The PDK used here is IHP SG13G2 with a modified .lib file: the timing, capacitance and power values were changed, while the .lef, .gds and wire RC files are unchanged. All results below are for the modified .lib, and differ from what the original PDK gives.

$ cat src/rtl/spsram_ctrl.sv
// ---------------------------------------------------------------------------
// spsram_ctrl
// Request-side controller for one single-port SRAM instance. Accepts one
// read or write request at a time over a valid/ready handshake, drives the
// SRAM pins from registers, waits out the SRAM address/data pipeline and
// returns read data over a valid/ready response channel.
//
// Optional feature (macro SPSRAM_CTRL_PARITY_CHK_EN):
//   defined   : mem_parity is captured and checked against the read data
//               (even parity); mismatches raise o_rsp_parity_err.
//   undefined : no parity capture register, mem_parity ignored,
//               o_rsp_parity_err always 0. Data timing is identical.
//
// Ports:
//   i_clk, i_rst_n                 clock (rising edge), async active-low reset
//   i_req_valid/o_req_ready        request handshake
//   i_req_wr, i_req_addr, i_req_wdata  request payload (1 = write)
//   o_rsp_valid/i_rsp_ready        read response handshake
//   o_rsp_rdata, o_rsp_parity_err  response payload
//   o_mem_*                        SRAM pin controls, address and write data
//   i_mem_dout, i_mem_parity       SRAM read data and parity
// ---------------------------------------------------------------------------
module spsram_ctrl #(
  parameter int unsigned MEM_WIDTH   = 16,
  parameter int unsigned ADDR_SIZE   = 10,
  parameter int unsigned WR_HOLD     = 2,
  parameter int unsigned RD_LATENCY  = 4,
  parameter int unsigned PAR_LATENCY = 3
) (
  input  logic                 i_clk,
  input  logic                 i_rst_n,
  // request channel
  input  logic                 i_req_valid,
  output logic                 o_req_ready,
  input  logic                 i_req_wr,
  input  logic [ADDR_SIZE-1:0] i_req_addr,
  input  logic [MEM_WIDTH-1:0] i_req_wdata,
  // response channel
  output logic                 o_rsp_valid,
  input  logic                 i_rsp_ready,
  output logic [MEM_WIDTH-1:0] o_rsp_rdata,
  output logic                 o_rsp_parity_err,
  // SRAM pins
  output logic [MEM_WIDTH-1:0] o_mem_din,
  output logic [ADDR_SIZE-1:0] o_mem_addr,
  output logic                 o_mem_wr_en,
  output logic                 o_mem_rd_en,
  output logic                 o_mem_blk_select,
  output logic                 o_mem_addr_en,
  output logic                 o_mem_dout_en,
  input  logic [MEM_WIDTH-1:0] i_mem_dout,
  input  logic                 i_mem_parity
);

  // Counter must reach max(WR_HOLD, RD_LATENCY) without wrapping.
  localparam int unsigned CNT_MAX = (WR_HOLD > RD_LATENCY) ? WR_HOLD : RD_LATENCY;
  localparam int unsigned CNT_W   = $clog2(CNT_MAX + 2);

  typedef enum logic [1:0] {
    S_IDLE  = 2'd0,
    S_WRITE = 2'd1,
    S_READ  = 2'd2,
    S_RESP  = 2'd3
  } state_t;

  state_t             r_state;
  logic [CNT_W-1:0]   r_cnt;
  logic               w_par_err;
  logic               w_accept;
  logic               w_wr_done;
  logic               w_rd_done;

  assign w_accept  = i_req_valid && o_req_ready;
  assign w_wr_done = (r_cnt == CNT_W'(WR_HOLD - 1));
  assign w_rd_done = (r_cnt == CNT_W'(RD_LATENCY));

`ifdef SPSRAM_CTRL_PARITY_CHK_EN
  logic r_par;
  logic w_par_hit;
  logic w_par_src;

  // Parity edge may coincide with the data edge, so bypass the register then.
  assign w_par_hit = (r_state == S_READ) && (r_cnt == CNT_W'(PAR_LATENCY));
  assign w_par_src = w_par_hit ? i_mem_parity : r_par;
  assign w_par_err = (^i_mem_dout) ^ w_par_src;

  // Parity capture register.
  always_ff @(posedge i_clk or negedge i_rst_n) begin
    if (!i_rst_n) begin
      r_par <= 1'b0;
    end else if (w_par_hit) begin
      r_par <= i_mem_parity;
    end
  end
`else
  logic w_unused_par;

  assign w_par_err    = 1'b0;
  assign w_unused_par = i_mem_parity ^ (PAR_LATENCY > RD_LATENCY);
`endif

  // Controller FSM; every output is a register.
  always_ff @(posedge i_clk or negedge i_rst_n) begin
    if (!i_rst_n) begin
      r_state          <= S_IDLE;
      r_cnt            <= '0;
      o_req_ready      <= 1'b0;
      o_rsp_valid      <= 1'b0;
      o_rsp_rdata      <= '0;
      o_rsp_parity_err <= 1'b0;
      o_mem_din        <= '0;
      o_mem_addr       <= '0;
      o_mem_wr_en      <= 1'b0;
      o_mem_rd_en      <= 1'b0;
      o_mem_blk_select <= 1'b0;
      o_mem_addr_en    <= 1'b0;
      o_mem_dout_en    <= 1'b0;
    end else begin
      case (r_state)
        S_IDLE: begin
          o_req_ready <= 1'b1;
          if (w_accept) begin
            // Launch edge: pins take the request values right away.
            o_req_ready      <= 1'b0;
            o_mem_addr       <= i_req_addr;
            o_mem_blk_select <= 1'b1;
            r_cnt            <= '0;
            if (i_req_wr) begin
              o_mem_din   <= i_req_wdata;
              o_mem_wr_en <= 1'b1;
              r_state     <= S_WRITE;
            end else begin
              o_mem_rd_en   <= 1'b1;
              o_mem_addr_en <= 1'b1;
              o_mem_dout_en <= 1'b1;
              r_state       <= S_READ;
            end
          end
        end

        S_WRITE: begin
          if (w_wr_done) begin
            o_mem_wr_en      <= 1'b0;
            o_mem_blk_select <= 1'b0;
            o_req_ready      <= 1'b1;
            r_cnt            <= '0;
            r_state          <= S_IDLE;
          end else begin
            r_cnt <= r_cnt + CNT_W'(1);
          end
        end

        S_READ: begin
          if (w_rd_done) begin
            o_mem_rd_en      <= 1'b0;
            o_mem_addr_en    <= 1'b0;
            o_mem_dout_en    <= 1'b0;
            o_mem_blk_select <= 1'b0;
            o_rsp_valid      <= 1'b1;
            o_rsp_rdata      <= i_mem_dout;
            o_rsp_parity_err <= w_par_err;
            r_cnt            <= '0;
            r_state          <= S_RESP;
          end else begin
            r_cnt <= r_cnt + CNT_W'(1);
          end
        end

        S_RESP: begin
          // Response payload holds until the consumer takes it.
          if (i_rsp_ready) begin
            o_rsp_valid <= 1'b0;
            o_req_ready <= 1'b1;
            r_state     <= S_IDLE;
          end
        end

        default: begin
          r_state <= S_IDLE;
        end
      endcase
    end
  end

endmodule

$ cat config.mk
export PLATFORM = ihp-sg13g2
export DESIGN_NAME = spsram_ctrl
export DESIGN_NICKNAME = d
export VERILOG_FILES = /design/src/rtl/spsram_ctrl.sv
export SDC_FILE = /design/constraint.sdc
export NUM_CORES = 1
export LEC_CHECK = 0
export BUFFER_PORTS_ARGS = -buffer_cell sg13g2_buf_1
export CAP_MARGIN = 20
export CORE_AREA = 20 20 150 153
export CTS_CLUSTER_DIAMETER = 200
export CTS_CLUSTER_SIZE = 6
export DETAILED_ROUTE_END_ITERATION = 12
export DIE_AREA = 0 0 170 173
export LIB_FILES = /design/modified/sg13g2_stdcell_typ_1p20V_25C.lib
export PLACE_DENSITY = 0.55
export REMOVE_ABC_BUFFERS = 1
export SYNTH_ARGS = -nofsm -noshare
export SYNTH_HDL_FRONTEND = slang
export SYNTH_SLANG_ARGS = --single-unit
$ cat constraint.sdc
create_clock -name i_clk -period 2.67 [get_ports i_clk]
set_input_delay 0.4005 -clock i_clk [delete_from_list [all_inputs] [get_ports i_clk]]
set_output_delay 0.4005 -clock i_clk [all_outputs]
set_load 0.01 [all_outputs]
$ cat ihp-sg13g2_excerpts/config.mk
# Some lines of ihp-sg13g2/config.mk
# A value set with ?= is a default, which the design's own settings replace.
export DONT_USE_CELLS += \
sg13g2_lgcp_1 \
sg13g2_sighold \
sg13g2_slgcp_1 \
sg13g2_dfrbp_2
export IO_PLACER_V ?= Metal2
export IO_PLACER_H ?= Metal3
export CORE_MARGIN ?= 17.5
export PLACE_DENSITY ?= 0.65
export MIN_ROUTING_LAYER    ?= Metal2
export MAX_ROUTING_LAYER    ?= Metal5
$ cat ihp-sg13g2_excerpts/tech.lef
# Some lines of ihp-sg13g2/lef/sg13g2_tech.lef
LAYER Metal1
  TYPE ROUTING ;
  DIRECTION HORIZONTAL ;
  PITCH 0.42 ;
  WIDTH 0.16 ;
END Metal1
LAYER Metal2
  TYPE ROUTING ;
  DIRECTION VERTICAL ;
  PITCH 0.48 ;
  WIDTH 0.20 ;
END Metal2
LAYER Metal3
  TYPE ROUTING ;
  DIRECTION HORIZONTAL ;
  PITCH 0.42 ;
  WIDTH 0.20 ;
END Metal3
LAYER Metal4
  TYPE ROUTING ;
  DIRECTION VERTICAL ;
  PITCH 0.48 ;
  WIDTH 0.20 ;
END Metal4
LAYER Metal5
  TYPE ROUTING ;
  DIRECTION HORIZONTAL ;
  PITCH 0.42 ;
  WIDTH 0.20 ;
END Metal5
# Some lines of ihp-sg13g2/lef/sg13g2_stdcell.lef
SITE CoreSite
  CLASS CORE ;
  SIZE 0.48 BY 3.78 ;
END CoreSite
$ cat ihp-sg13g2_excerpts/setRC.tcl
# Some lines of ihp-sg13g2/setRC.tcl
# kohm/um and pF/um, for estimates until the routed wires are extracted.
set_layer_rc -layer Metal2 -resistance 2.53519E-03 -capacitance 1.69121E-04
set_layer_rc -layer Metal3 -resistance 1.54329E-03 -capacitance 1.82832E-04
set_layer_rc -layer Metal4 -resistance 6.31424E-04 -capacitance 1.66454E-04
set_layer_rc -layer Metal5 -resistance 6.84051E-04 -capacitance 8.57431E-05
set_wire_rc -signal -resistance 2.07259E-03 -capacitance 1.73072E-04
set_wire_rc -clock -resistance 2.48603E-03 -capacitance 1.44812E-04
$ cat ihp-sg13g2_excerpts/modified/cells.lib
/* modified .lib (not the original values) */
/* Excerpt of the modified library that the flow read. It holds, for a selection of cell families,
   the type with the most instances after synthesis (run 1). It also covers part of the worst setup
   path after layout (run 1). Some of that path's arcs have their delay table, with only the index
   points near the path's slews and loads. Where several tables fit an arc's edges, the slowest sets
   its delay; tables that set no delay on this path are left out. Further tables are examples, with
   their first few index points only. Other cells, attributes and tables are omitted. */
/* /design/modified/sg13g2_stdcell_typ_1p20V_25C.lib (modified) */
library (sg13g2_stdcell_typ_1p20V_25C) {
  delay_model : table_lookup;
  capacitive_load_unit (1,pf);
  leakage_power_unit : "1pW";
  time_unit : "1ns";
  voltage_unit : "1V";
  input_threshold_pct_fall : 50;
  input_threshold_pct_rise : 50;
  nom_voltage : 1.2;
  output_threshold_pct_fall : 50;
  output_threshold_pct_rise : 50;
  slew_lower_threshold_pct_fall : 20;
  slew_lower_threshold_pct_rise : 20;
  slew_upper_threshold_pct_fall : 80;
  slew_upper_threshold_pct_rise : 80;
  power_lut_template (POWER_7x7ds1) {
    variable_1 : input_transition_time;
    variable_2 : total_output_net_capacitance;
  }
  lu_table_template (TIMING_DELAY_7x7ds1) {
    variable_1 : input_net_transition;
    variable_2 : total_output_net_capacitance;
  }
  power_lut_template (passive_POWER_7x1ds1) {
    variable_1 : input_transition_time;
  }
  cell (sg13g2_a21oi_1) {
    area : 9.072;
    cell_leakage_power : 73.2653;
    pin (Y) {
      direction : "output";
      function : "!((A1*A2)+B1)";
      timing () {
        related_pin : "A1";
        timing_sense : negative_unate;
        timing_type : combinational;
        cell_rise (TIMING_DELAY_7x7ds1) {
          index_1 ("0.0186, 0.0966, 0.174");
          index_2 ("0.001, 0.0234");
          values ( \
            "0.0891294, 0.339536", \
            "0.138031, 0.401208", \
            "0.1648, 0.453059" \
          );
        }
      }
      internal_power () {
        related_pin : "B1";
        rise_power (POWER_7x7ds1) {
          index_1 ("0.0186, 0.0966, 0.174");
          index_2 ("0.001, 0.0234, 0.039");
          values ( \
            "0.00185202, 0.00222153, 0.00218744", \
            "0.00180293, 0.00201601, 0.00205567", \
            "0.0019301, 0.00195279, 0.00200193" \
          );
        }
      }
    }
    pin (A1) {
      direction : "input";
      capacitance : 0.00388796;
    }
    pin (A2) {
      direction : "input";
      capacitance : 0.00393384;
    }
    pin (B1) {
      direction : "input";
      capacitance : 0.00371299;
    }
  }
  cell (sg13g2_and2_1) {
    area : 9.072;
    cell_leakage_power : 92.1987;
    pin (X) {
      direction : "output";
      function : "(A*B)";
      timing () {
        related_pin : "B";
        timing_sense : positive_unate;
        timing_type : combinational;
        cell_rise (TIMING_DELAY_7x7ds1) {
          index_1 ("0.0186, 0.0966, 0.174");
          index_2 ("0.0234, 0.039, 0.0648");
          values ( \
            "0.180222, 0.236453, 0.328838", \
            "0.221124, 0.277427, 0.369849", \
            "0.24986, 0.306237, 0.398828" \
          );
        }
      }
    }
    pin (A) {
      direction : "input";
      capacitance : 0.00340703;
    }
    pin (B) {
      direction : "input";
      capacitance : 0.0033984;
    }
  }
  cell (sg13g2_buf_1) {
    area : 7.2576;
    cell_leakage_power : 141.206;
    pin (X) {
      direction : "output";
      function : "A";
      timing () {
        related_pin : "A";
        timing_sense : positive_unate;
        timing_type : combinational;
        cell_rise (TIMING_DELAY_7x7ds1) {
          index_1 ("0.0966, 0.174, 0.3294");
          index_2 ("0.039, 0.0648");
          values ( \
            "0.227592, 0.312334", \
            "0.252925, 0.337809", \
            "0.290499, 0.375" \
          );
        }
      }
    }
    pin (A) {
      direction : "input";
      capacitance : 0.00244446;
    }
  }
  cell (sg13g2_dfrbpq_1) {
    area : 48.9888;
    cell_leakage_power : 342.046;
    pin (Q) {
      direction : "output";
      function : "IQ";
      timing () {
        related_pin : "CLK";
        timing_sense : non_unate;
        timing_type : rising_edge;
        cell_rise (TIMING_DELAY_7x7ds1) {
          index_1 ("0.0186, 0.0966");
          index_2 ("0.001, 0.0234, 0.039");
          values ( \
            "0.207895, 0.294669, 0.35228", \
            "0.257864, 0.345404, 0.403168" \
          );
        }
      }
    }
    pin (CLK) {
      direction : "input";
      capacitance : 0.00387755;
      internal_power () {
        rise_power (passive_POWER_7x1ds1) {
          index_1 ("0.0186, 0.0966");
          values ( \
            "0.0106049, 0.0102341" \
          );
        }
      }
    }
    pin (D) {
      direction : "input";
      capacitance : 0.00198747;
    }
    pin (RESET_B) {
      direction : "input";
      capacitance : 0.00712132;
    }
    ff (IQ,IQN) {
      clear : "RESET_B'";
      clocked_on : "CLK";
      next_state : "D";
    }
  }
  cell (sg13g2_inv_1) {
    area : 5.4432;
    cell_leakage_power : 71.1936;
    pin (Y) {
      direction : "output";
      function : "!(A)";
      timing () {
        related_pin : "A";
        timing_sense : negative_unate;
        timing_type : combinational;
        cell_rise (TIMING_DELAY_7x7ds1) {
          index_1 ("0.0186, 0.0966, 0.174");
          index_2 ("0.001, 0.0234, 0.039");
          values ( \
            "0.0353713, 0.146023, 0.220396", \
            "0.0685134, 0.219092, 0.296428", \
            "0.08507, 0.276972, 0.363328" \
          );
        }
      }
    }
    pin (A) {
      direction : "input";
      capacitance : 0.00384238;
    }
  }
  cell (sg13g2_mux2_1) {
    area : 18.144;
    cell_leakage_power : 224.168;
    pin (X) {
      direction : "output";
      function : "(!S*A0)+(S*A1)";
      timing () {
        related_pin : "S";
        timing_sense : negative_unate;
        timing_type : combinational;
        when : "(A0 * !A1)";
        cell_fall (TIMING_DELAY_7x7ds1) {
          index_1 ("0.174, 0.3294");
          index_2 ("0.001, 0.0234");
          values ( \
            "0.243515, 0.326533", \
            "0.281965, 0.365101" \
          );
        }
      }
      internal_power () {
        related_pin : "S";
        rise_power (POWER_7x7ds1) {
          index_1 ("0.0186, 0.0966");
          index_2 ("0.001, 0.0234, 0.039");
          values ( \
            "0.00599067, 0.00624186, 0.00626001", \
            "0.00593038, 0.00616884, 0.00620739" \
          );
        }
      }
    }
    pin (A0) {
      direction : "input";
      capacitance : 0.00294738;
    }
    pin (A1) {
      direction : "input";
      capacitance : 0.00305769;
    }
    pin (S) {
      direction : "input";
      capacitance : 0.00535333;
    }
  }
  cell (sg13g2_nand2_2) {
    area : 10.8864;
    pin (Y) {
      direction : "output";
      function : "!(A*B)";
      timing () {
        related_pin : "B";
        timing_sense : negative_unate;
        timing_type : combinational;
        cell_fall (TIMING_DELAY_7x7ds1) {
          index_1 ("0.0186, 0.0966, 0.174");
          index_2 ("0.001, 0.0468");
          values ( \
            "0.0603716, 0.239733", \
            "0.10324, 0.306275", \
            "0.127307, 0.363065" \
          );
        }
      }
    }
    pin (A) {
      direction : "input";
      capacitance : 0.00687769;
    }
    pin (B) {
      direction : "input";
      capacitance : 0.00702715;
    }
  }
  cell (sg13g2_nand2b_1) {
    area : 9.072;
    cell_leakage_power : 172.348;
    pin (Y) {
      direction : "output";
      function : "!(!A_N*B)";
    }
    pin (A_N) {
      direction : "input";
      capacitance : 0.00275788;
    }
    pin (B) {
      direction : "input";
      capacitance : 0.00372121;
    }
  }
  cell (sg13g2_nor2_1) {
    area : 7.2576;
    cell_leakage_power : 57.2172;
    pin (Y) {
      direction : "output";
      function : "!(A+B)";
    }
    pin (A) {
      direction : "input";
      capacitance : 0.00334475;
    }
    pin (B) {
      direction : "input";
      capacitance : 0.00321097;
    }
  }
  cell (sg13g2_nor3_2) {
    area : 16.3296;
    pin (Y) {
      direction : "output";
      function : "!(A+B+C)";
      timing () {
        related_pin : "C";
        timing_sense : negative_unate;
        timing_type : combinational;
        cell_rise (TIMING_DELAY_7x7ds1) {
          index_1 ("0.174, 0.3294");
          index_2 ("0.001, 0.0468");
          values ( \
            "0.0888186, 0.332255", \
            "0.109591, 0.395176" \
          );
        }
      }
    }
    pin (A) {
      direction : "input";
      capacitance : 0.00633566;
    }
    pin (B) {
      direction : "input";
      capacitance : 0.00632698;
    }
    pin (C) {
      direction : "input";
      capacitance : 0.00612904;
    }
  }
  cell (sg13g2_o21ai_1) {
    area : 9.072;
    cell_leakage_power : 110.177;
    pin (Y) {
      direction : "output";
      function : "!((A1+A2)*B1)";
      timing () {
        related_pin : "A1";
        timing_sense : negative_unate;
        timing_type : combinational;
        cell_rise (TIMING_DELAY_7x7ds1) {
          index_1 ("0.0186, 0.0966, 0.174");
          index_2 ("0.001, 0.0234, 0.039");
          values ( \
            "0.127667, 0.427128, 0.632179", \
            "0.182115, 0.489021, 0.694614", \
            "0.217518, 0.541991, 0.748336" \
          );
        }
      }
    }
    pin (A1) {
      direction : "input";
      capacitance : 0.00333783;
    }
    pin (A2) {
      direction : "input";
      capacitance : 0.00330719;
    }
    pin (B1) {
      direction : "input";
      capacitance : 0.00317753;
    }
  }
  cell (sg13g2_or2_1) {
    area : 9.072;
    cell_leakage_power : 75.8307;
    pin (X) {
      direction : "output";
      function : "(A+B)";
      timing () {
        related_pin : "A";
        timing_sense : positive_unate;
        timing_type : combinational;
        cell_rise (TIMING_DELAY_7x7ds1) {
          index_1 ("0.0186, 0.0966");
          index_2 ("0.001, 0.0234, 0.039");
          values ( \
            "0.10146, 0.220214, 0.298393", \
            "0.168355, 0.28805, 0.366325" \
          );
        }
      }
    }
    pin (A) {
      direction : "input";
      capacitance : 0.0033575;
    }
    pin (B) {
      direction : "input";
      capacitance : 0.00312408;
    }
  }
  cell (sg13g2_tielo) {
    area : 7.2576;
    cell_leakage_power : 68.2606;
    pin (L_LO) {
      direction : "output";
      function : "0";
    }
  }
}
Results with the modified .lib:
# Use of the excerpt's cells after synthesis (run 1)
# synth_cells_by_type
cell,n,total_area_um2
dfrbpq_1,52,2547.4
mux2_1,34,616.9
a21oi_1,8,72.6
o21ai_1,8,72.6
buf_1,6,43.5
nor2_1,6,43.5
nand2b_1,5,45.4
inv_1,4,21.8
nor3_2,2,32.7
nand2_2,2,21.8
and2_1,2,18.1
or2_1,1,9.1
tielo,1,7.3
other types (12),31,413.6
total,162,3966.2

# Worst setup path after layout (run 1), arc by arc
# With extracted wires. A load is pins plus wire; the timer also models wire resistance, so a delay can differ from the table's value at that load.
# layout_launch
path_kind,reg-to-reg
launch_clock_arrival_ns,0.2998
# layout_arcs
cell,pins,edges,wire_delay_in_ns,in_slew_ns,load_pF,arc_delay_ns
dfrbpq_1,CLK -> Q,rise -> rise,0.0000,0.0748,0.0230,0.3294
nand2_2,B -> Y,rise -> fall,0.0004,0.1328,0.0407,0.3030
nor3_2,C -> Y,fall -> rise,0.0009,0.2547,0.0086,0.1437
and2_1,B -> X,rise -> rise,0.0000,0.1269,0.0510,0.3309
buf_1,A -> X,rise -> rise,0.0011,0.2749,0.0621,0.3522
mux2_1,S -> X,rise -> fall,0.0013,0.3034,0.0041,0.2870
# layout_path_end
t_arrival_ns,2.0498
required_ns,2.8148
path_slack_ns,0.7650

Results with the modified .lib:
==> run_results.csv, run 1 <==
group,metric,value,unit
detailed_routing,metal3_length,4.22,mm
critical_path,crit_family,"simple AND/OR/NAND/NOR gates",
clocking,root_buffer,"buf_4",
floorplan,die_h,173,µm
floorplan,pin_count,98,
logic_synthesis,synth.most_common_cell,"dfrbpq_1",
critical_path,worstSetupEndpoint,"o_mem_din[15]",
logic_synthesis,yosys-top-cells-area,"dfrbpq_1, mux2_1, mux2_2, a21oi_1, o21ai_1",
sta,max_slew_margin,0.859,
detailed_routing,first_pass_iters,4,
detailed_routing,detail_route.wl_per_cell,29.4,µm
worst_hold_path,hold_class,"in -> reg",
finish,nets,322,
detailed_routing,drt_wl_total,8.11,mm
critical_path,cp.depth,5,
floorplan,nWellTaps,0,
floorplan,start_util,0.238,
place,finalWeightedCongestion,0.550,
place,place_ws,0.638,ns
sta,drv_fanout,0,
sta,hold_violations,0,
critical_path,reg2reg_from,"o_req_ready",
logic_synthesis,synth.distinct_cells,25,
logic_synthesis,synth-seq-cells,52,
sta,rsz0062_at_grt,"false",
outcome,status,"finished clean",
sta,finalCritPeriodShare,0.713,
critical_path,arrival,2.05,ns
floorplan,rows,34,
clocking,path_clk_slew,0.07,ns
critical_path,r2r.worst_path.cells,5,
logic_synthesis,synthFlopType,"dfrbpq_1",
detailed_routing,route.metal4.wl,31,µm
detailed_routing,vias,1521,
grt,grt_overflow,0,
grt,antenna_found_initial,0,
logic_synthesis,ys_seq_area_frac,0.642,
place,port_buffers,95,
logic_synthesis,syn_avg_cell_area,24.5,µm²
clocking,h-tree-depth,3,
critical_path,cp.required,2.81,ns
detailed_routing,metal2_length,3.86,mm
sta,worst_slack,0.765,ns
grt,grt_pass1_wl,12.3,mm
pwr,ir_drop,2.06,mV
critical_path,worstPathCellList,"nand2_2, nor3_2, and2_1, buf_1, mux2_1",
floorplan,die_w,170,µm
finish,nFillCells,1098,
critical_path,r2r_slack,0.77,ns
detailed_routing,ant_nets,0,
critical_path,critPathBufInv,1,
clocking,post-cts-setup-buffers,0,
logic_synthesis,syn-instance-count,162,
finish,post-route-util,0.293,
finish,drive_above_1_share,0.105,
sta,finalCriticalPeriod,1.90,ns
logic_synthesis,synthTopCellsByCount,"dfrbpq_1, mux2_1, a21oi_1, mux2_2, o21ai_1",
critical_path,crit_type,"reg -> reg",
clocking,insertion_delay,0.30,ns
critical_path,crit_start,"o_req_ready",
clocking,cts_made_buffers,9,
critical_path,critPathCaptureType,"register",
grt,grt_pass1_vias,1762,
critical_path,cp-start-kind,"register",
finish,area_growth,23.1,%
grt,grt_max_degree,9,
critical_path,r2r_end,"o_mem_din[15]",
floorplan,core,0.0167,mm²
logic_synthesis,netlist.area_leader.share,0.642,
clocking,cts_tree,"built",
clocking,clk_path_buf_depth,2,
sta,clock_skew,0.00816,ns
detailed_routing,drc,0,
clocking,ctsResizeCount,0,
logic_synthesis,syn_area,0.00397,mm²
floorplan,dieArea,0.0294,mm²
sta,fmax,0.525,GHz
grt,grtUsageTotal,0.0386,
clocking,cts.sinks,52,
critical_path,cp_slowest_stage_delay,0.35,ns
critical_path,critPathMaxFanout,8,
detailed_routing,detail_route.iter0.violations,39,
pwr,powerDensity,543,mW/mm²
logic_synthesis,yosys_warnings,1,
sta,report.final.setup_viol,0,
sta,slew_violations,0,
sta,worst_slew_pin_slew,0.353,ns
detailed_routing,routed_via_density,5.51,
sta,fin_tns_setup,0,ns
logic_synthesis,synth_area_leader_cell,"dfrbpq_1",
clocking,hold_buffers,0,
flow_run,maxCapViolCount,0,
critical_path,cpMaxStageDelayCell,"buf_1",
finish,antennaDiodeCount,0,
place,dp_hpwl,6.60,mm
pwr,power.leakage,883,nW
-- stage by stage --
stage          instances  hold slack [ns]  total power [mW]  cell area (µm²)
3_3_place_gp         263            0.415              2.30             4690
4_1_cts              276            0.316              2.69             4880
2_1_floorplan        152            0.439              1.99             3870
6_report             276            0.334              2.65             4880
3_5_place_dp         263            0.415              2.31             4690
5_1_grt              276            0.297              2.81             4880
-- cell type report --
class,count,area [µm²],area share
clock buffer,13,189,0.0387
inverter,4,21.8,0.00446
multi-input combinational,95,1290,0.264
sequential,52,2550,0.522
tie,1,7.26,0.00149
timing repair buffer,111,826,0.169
-- where the power goes --
group,switching [mW],total [mW],internal (mW)
Sequential,0.144,1.62,1.48
Clock,0.210,0.384,0.173
Combinational,0.348,0.647,0.300
Total,0.701,2.65,1.95
-- per-layer routing --
metal,global-route usage,part of all wire,vias up
Metal4,0,0.0038,0
Metal1,-,-,832
Metal3,0.0701,0.52,9
Metal5,0,0,-
Metal2,0.0854,0.48,680
-- flip-flops by register name, indices dropped and copies added, names as in the netlist --
signal / flops
o_rsp_valid: 1
o_mem_din: 16
r_cnt: 3
o_mem_blk_select: 1
r_state: 2
o_mem_dout_en: 1
o_rsp_rdata: 16
o_req_ready: 1
o_mem_wr_en: 1
o_mem_addr: 10
-- layout by cell type, fill, tap and decap left out, types with 2 or more instances in the layout --
cell	Yosys	layout
inv_1	4	4
buf_2	2	2
o21ai_1	8	8
mux2_1	34	34
a221oi_1	4	4
nor2_1	6	6
and2_1	2	2
nand2_2	2	2
nand2_1	5	5
buf_1	6	108
nor2b_1	3	3
a21oi_1	8	8
a22oi_1	2	2
nand2b_1	5	5
nor3_1	2	2
buf_4	1	13
nor3_2	2	2
dfrbpq_1	52	52
mux2_2	8	8
-- how the worst min path moves through the flow --
stage / start / endpoint / slack (ns) / depth (start not counted)
final: i_req_addr[5] / o_mem_addr[5] / 0.33 / 2
after detailed placement: o_mem_din[2] / o_mem_din[2] / 0.41 / 1
after global routing: i_req_wdata[4] / o_mem_din[4] / 0.30 / 2
after floorplan: o_mem_addr[0] / o_mem_addr[0] / 0.44 / 1
after CTS: i_req_addr[5] / o_mem_addr[5] / 0.32 / 2
after global placement: o_mem_addr[9] / o_mem_addr[9] / 0.42 / 1
-- cell families (layout without fill, tap and decap cells) --
logic type / Yosys count / in the layout / synth area share
AO/OA/AOI/OAI: 22 / 22 / 0.0567
buffers and inverters: 14 / 128 / 0.0307
flip-flops: 52 / 52 / 0.642
multiplexers: 42 / 42 / 0.196
other: 1 / 1 / 0.00183
AND/OR/NAND/NOR: 31 / 31 / 0.0727
(Power assumes the default switching activity.)
==> inputs of run 2 (changes only) <==
- clock period: 2.67 -> 1.9 ns (I/O delays scaled with it)
Results with the modified .lib:
==> run 2 against run 1 <==
Total power up 41%; clock skew down 0.0025 ns; worst setup slack worse by 0.51 ns; final area up 1.0%; largest power group unchanged.
==> run_results.csv, run 2 (same netlist as run 1, synthesis figures left out) <==
group,metric,value,unit
outcome,status,"finished clean",
finish,area_growth,24.3,%
sta,finalCritPeriodShare,0.868,
sta,hold_violations,0,
floorplan,rows,34,
finish,post-route-util,0.296,
worst_hold_path,hold_class,"in -> reg",
pwr,seqPwrFrac,0.605,
pwr,intPower,2.75,mW
finish,nets,328,
sta,clock_skew,0.00569,ns
floorplan,core,0.0167,mm²
finish,nFillCells,1125,
grt,grtUsageTotal,0.0396,
floorplan,dieArea,0.0294,mm²
sta,fmax,0.606,GHz
clocking,root_buffer,"buf_4",
grt,antenna_found_initial,0,
detailed_routing,first_pass_iters,4,
finish,drive_above_1_share,0.113,
grt,grt_max_degree,9,
grt,grt_pass1_vias,1771,
pwr,finalPower,3.75,mW
grt,grt_pass1_wl,12.6,mm
finish,layout_commonest_cell,"buf_1",
floorplan,start_util,0.238,
detailed_routing,detail_route.wl_per_cell,30.0,µm
sta,max_slew_margin,0.869,
clocking,hold_buffers,0,
critical_path,crit_type,"reg -> reg",
detailed_routing,drc,0,
floorplan,pin_count,98,
flow_run,maxCapViolCount,0,
detailed_routing,detail_route.iter0.violations,47,
sta,fin_tns_setup,0,ns
place,place_ws,0.230,ns
finish,instances_no_fill,282,
clocking,cts_made_buffers,9,
pwr,power.leakage,873,nW
sta,report.final.setup_viol,0,
clocking,h-tree-depth,3,
clocking,clk_path_buf_depth,2,
finish,reg_top3,"o_mem_din x16, o_rsp_rdata x16, o_mem_addr x10",
clocking,path_clk_slew,0.07,ns
detailed_routing,vias,1567,
detailed_routing,metal2_length,4.03,mm
sta,drv_fanout,0,
clocking,post-cts-setup-buffers,0,
pwr,powerDensity,760,mW/mm²
pwr,power.share.clock,0.144,
critical_path,cp.required,2.05,ns
place,dp_hpwl,6.82,mm
place,port_buffers,95,
sta,rsz0062_at_grt,"false",
critical_path,critPathCaptureType,"register",
finish,layout_common_cells,"buf_1, dfrbpq_1, mux2_1",
floorplan,nWellTaps,0,
sta,worst_slew_pin_slew,0.329,ns
floorplan,die_h,173,µm
finish,antennaDiodeCount,0,
detailed_routing,routed_via_density,5.56,
floorplan,die_w,170,µm
place,place_inst,269,
pwr,combinationalPowerShare,0.252,
sta,slew_violations,0,
detailed_routing,ant_nets,0,
clocking,insertion_delay,0.30,ns
pwr,switchingPower,0.997,mW
critical_path,critPathMaxFanout,7,
critical_path,arrival,1.80,ns
detailed_routing,drt_wl_total,8.47,mm
pwr,ir_drop,2.32,mV
detailed_routing,metal3_length,4.37,mm
pwr,power.share.switching,0.266,
clocking,cts_tree,"built",
grt,grt_overflow,0,
clocking,cts.sinks,52,
detailed_routing,route.metal4.wl,65,µm
sta,finalCriticalPeriod,1.65,ns
critical_path,cp-start-kind,"register",
sta,worst_slack,0.250,ns
place,finalWeightedCongestion,0.554,
clocking,ctsResizeCount,0,
[run 2: final cells by class]
| cell class | instances | area, µm² | area share |
|---|---|---|---|
| Sequential cell | 52 | 2550 | 0.517 |
| Timing Repair Buffer | 117 | 875 | 0.177 |
| Multi-Input combinational cell | 95 | 1290 | 0.262 |
| Inverter | 4 | 21.8 | 0.00442 |
| Clock buffer | 13 | 189 | 0.0383 |
| Tie cell | 1 | 7.26 | 0.00147 |
[run 2: metrics by stage]
step                      hold slack, ns  cell area [µm²]
after global placement             0.415             4740
after CTS                          0.191             4930
after floorplan                    0.414             3870
after global routing               0.178             4930
after detailed placement           0.417             4740
final                              0.218             4930
[run 2: critical path, cell delays in order, from the launching register on]
cell and delay [ns]:
dfrbpq_1 0.36, nand2b_2 0.17, nor3_2 0.21, nand2_2 0.28, buf_2 0.24, mux2_2 0.22
[run 2: worst paths after layout]
check	cells past startpoint	startpoint	slack (ns)	endpoint
hold / removal	2	i_req_addr[1]	0.22	o_mem_addr[1]
setup / recovery	5	r_cnt[2]	0.25	o_rsp_rdata[3]
hold reg to reg	1	o_mem_addr[5]	0.44	o_mem_addr[5]
min in group asynchronous	1	i_rst_n	0.42	o_rsp_rdata[1]
setup reg to reg	5	r_cnt[2]	0.25	o_rsp_rdata[3]
max in group asynchronous	3	i_rst_n	1.03	r_state[1]
[run 2: metal layers]
layer / global-route usage / vias up / share of wire
Metal1: - / 846 / -
Metal4: 0.000152 / 0 / 0.0077
Metal3: 0.0725 / 9 / 0.52
Metal5: 0 / - / 0
Metal2: 0.0868 / 712 / 0.48
[run 2: power groups by stage]
stage / Combinational, mW / Clock (mW) / Sequential, mW
floorplan: 0.406 / 0 / 2.39
global placement: 0.961 / 0 / 2.29
detailed placement: 0.967 / 0 / 2.30
CTS: 0.975 / 0.563 / 2.27
global route: 1.06 / 0.605 / 2.31
finish: 0.944 / 0.538 / 2.27
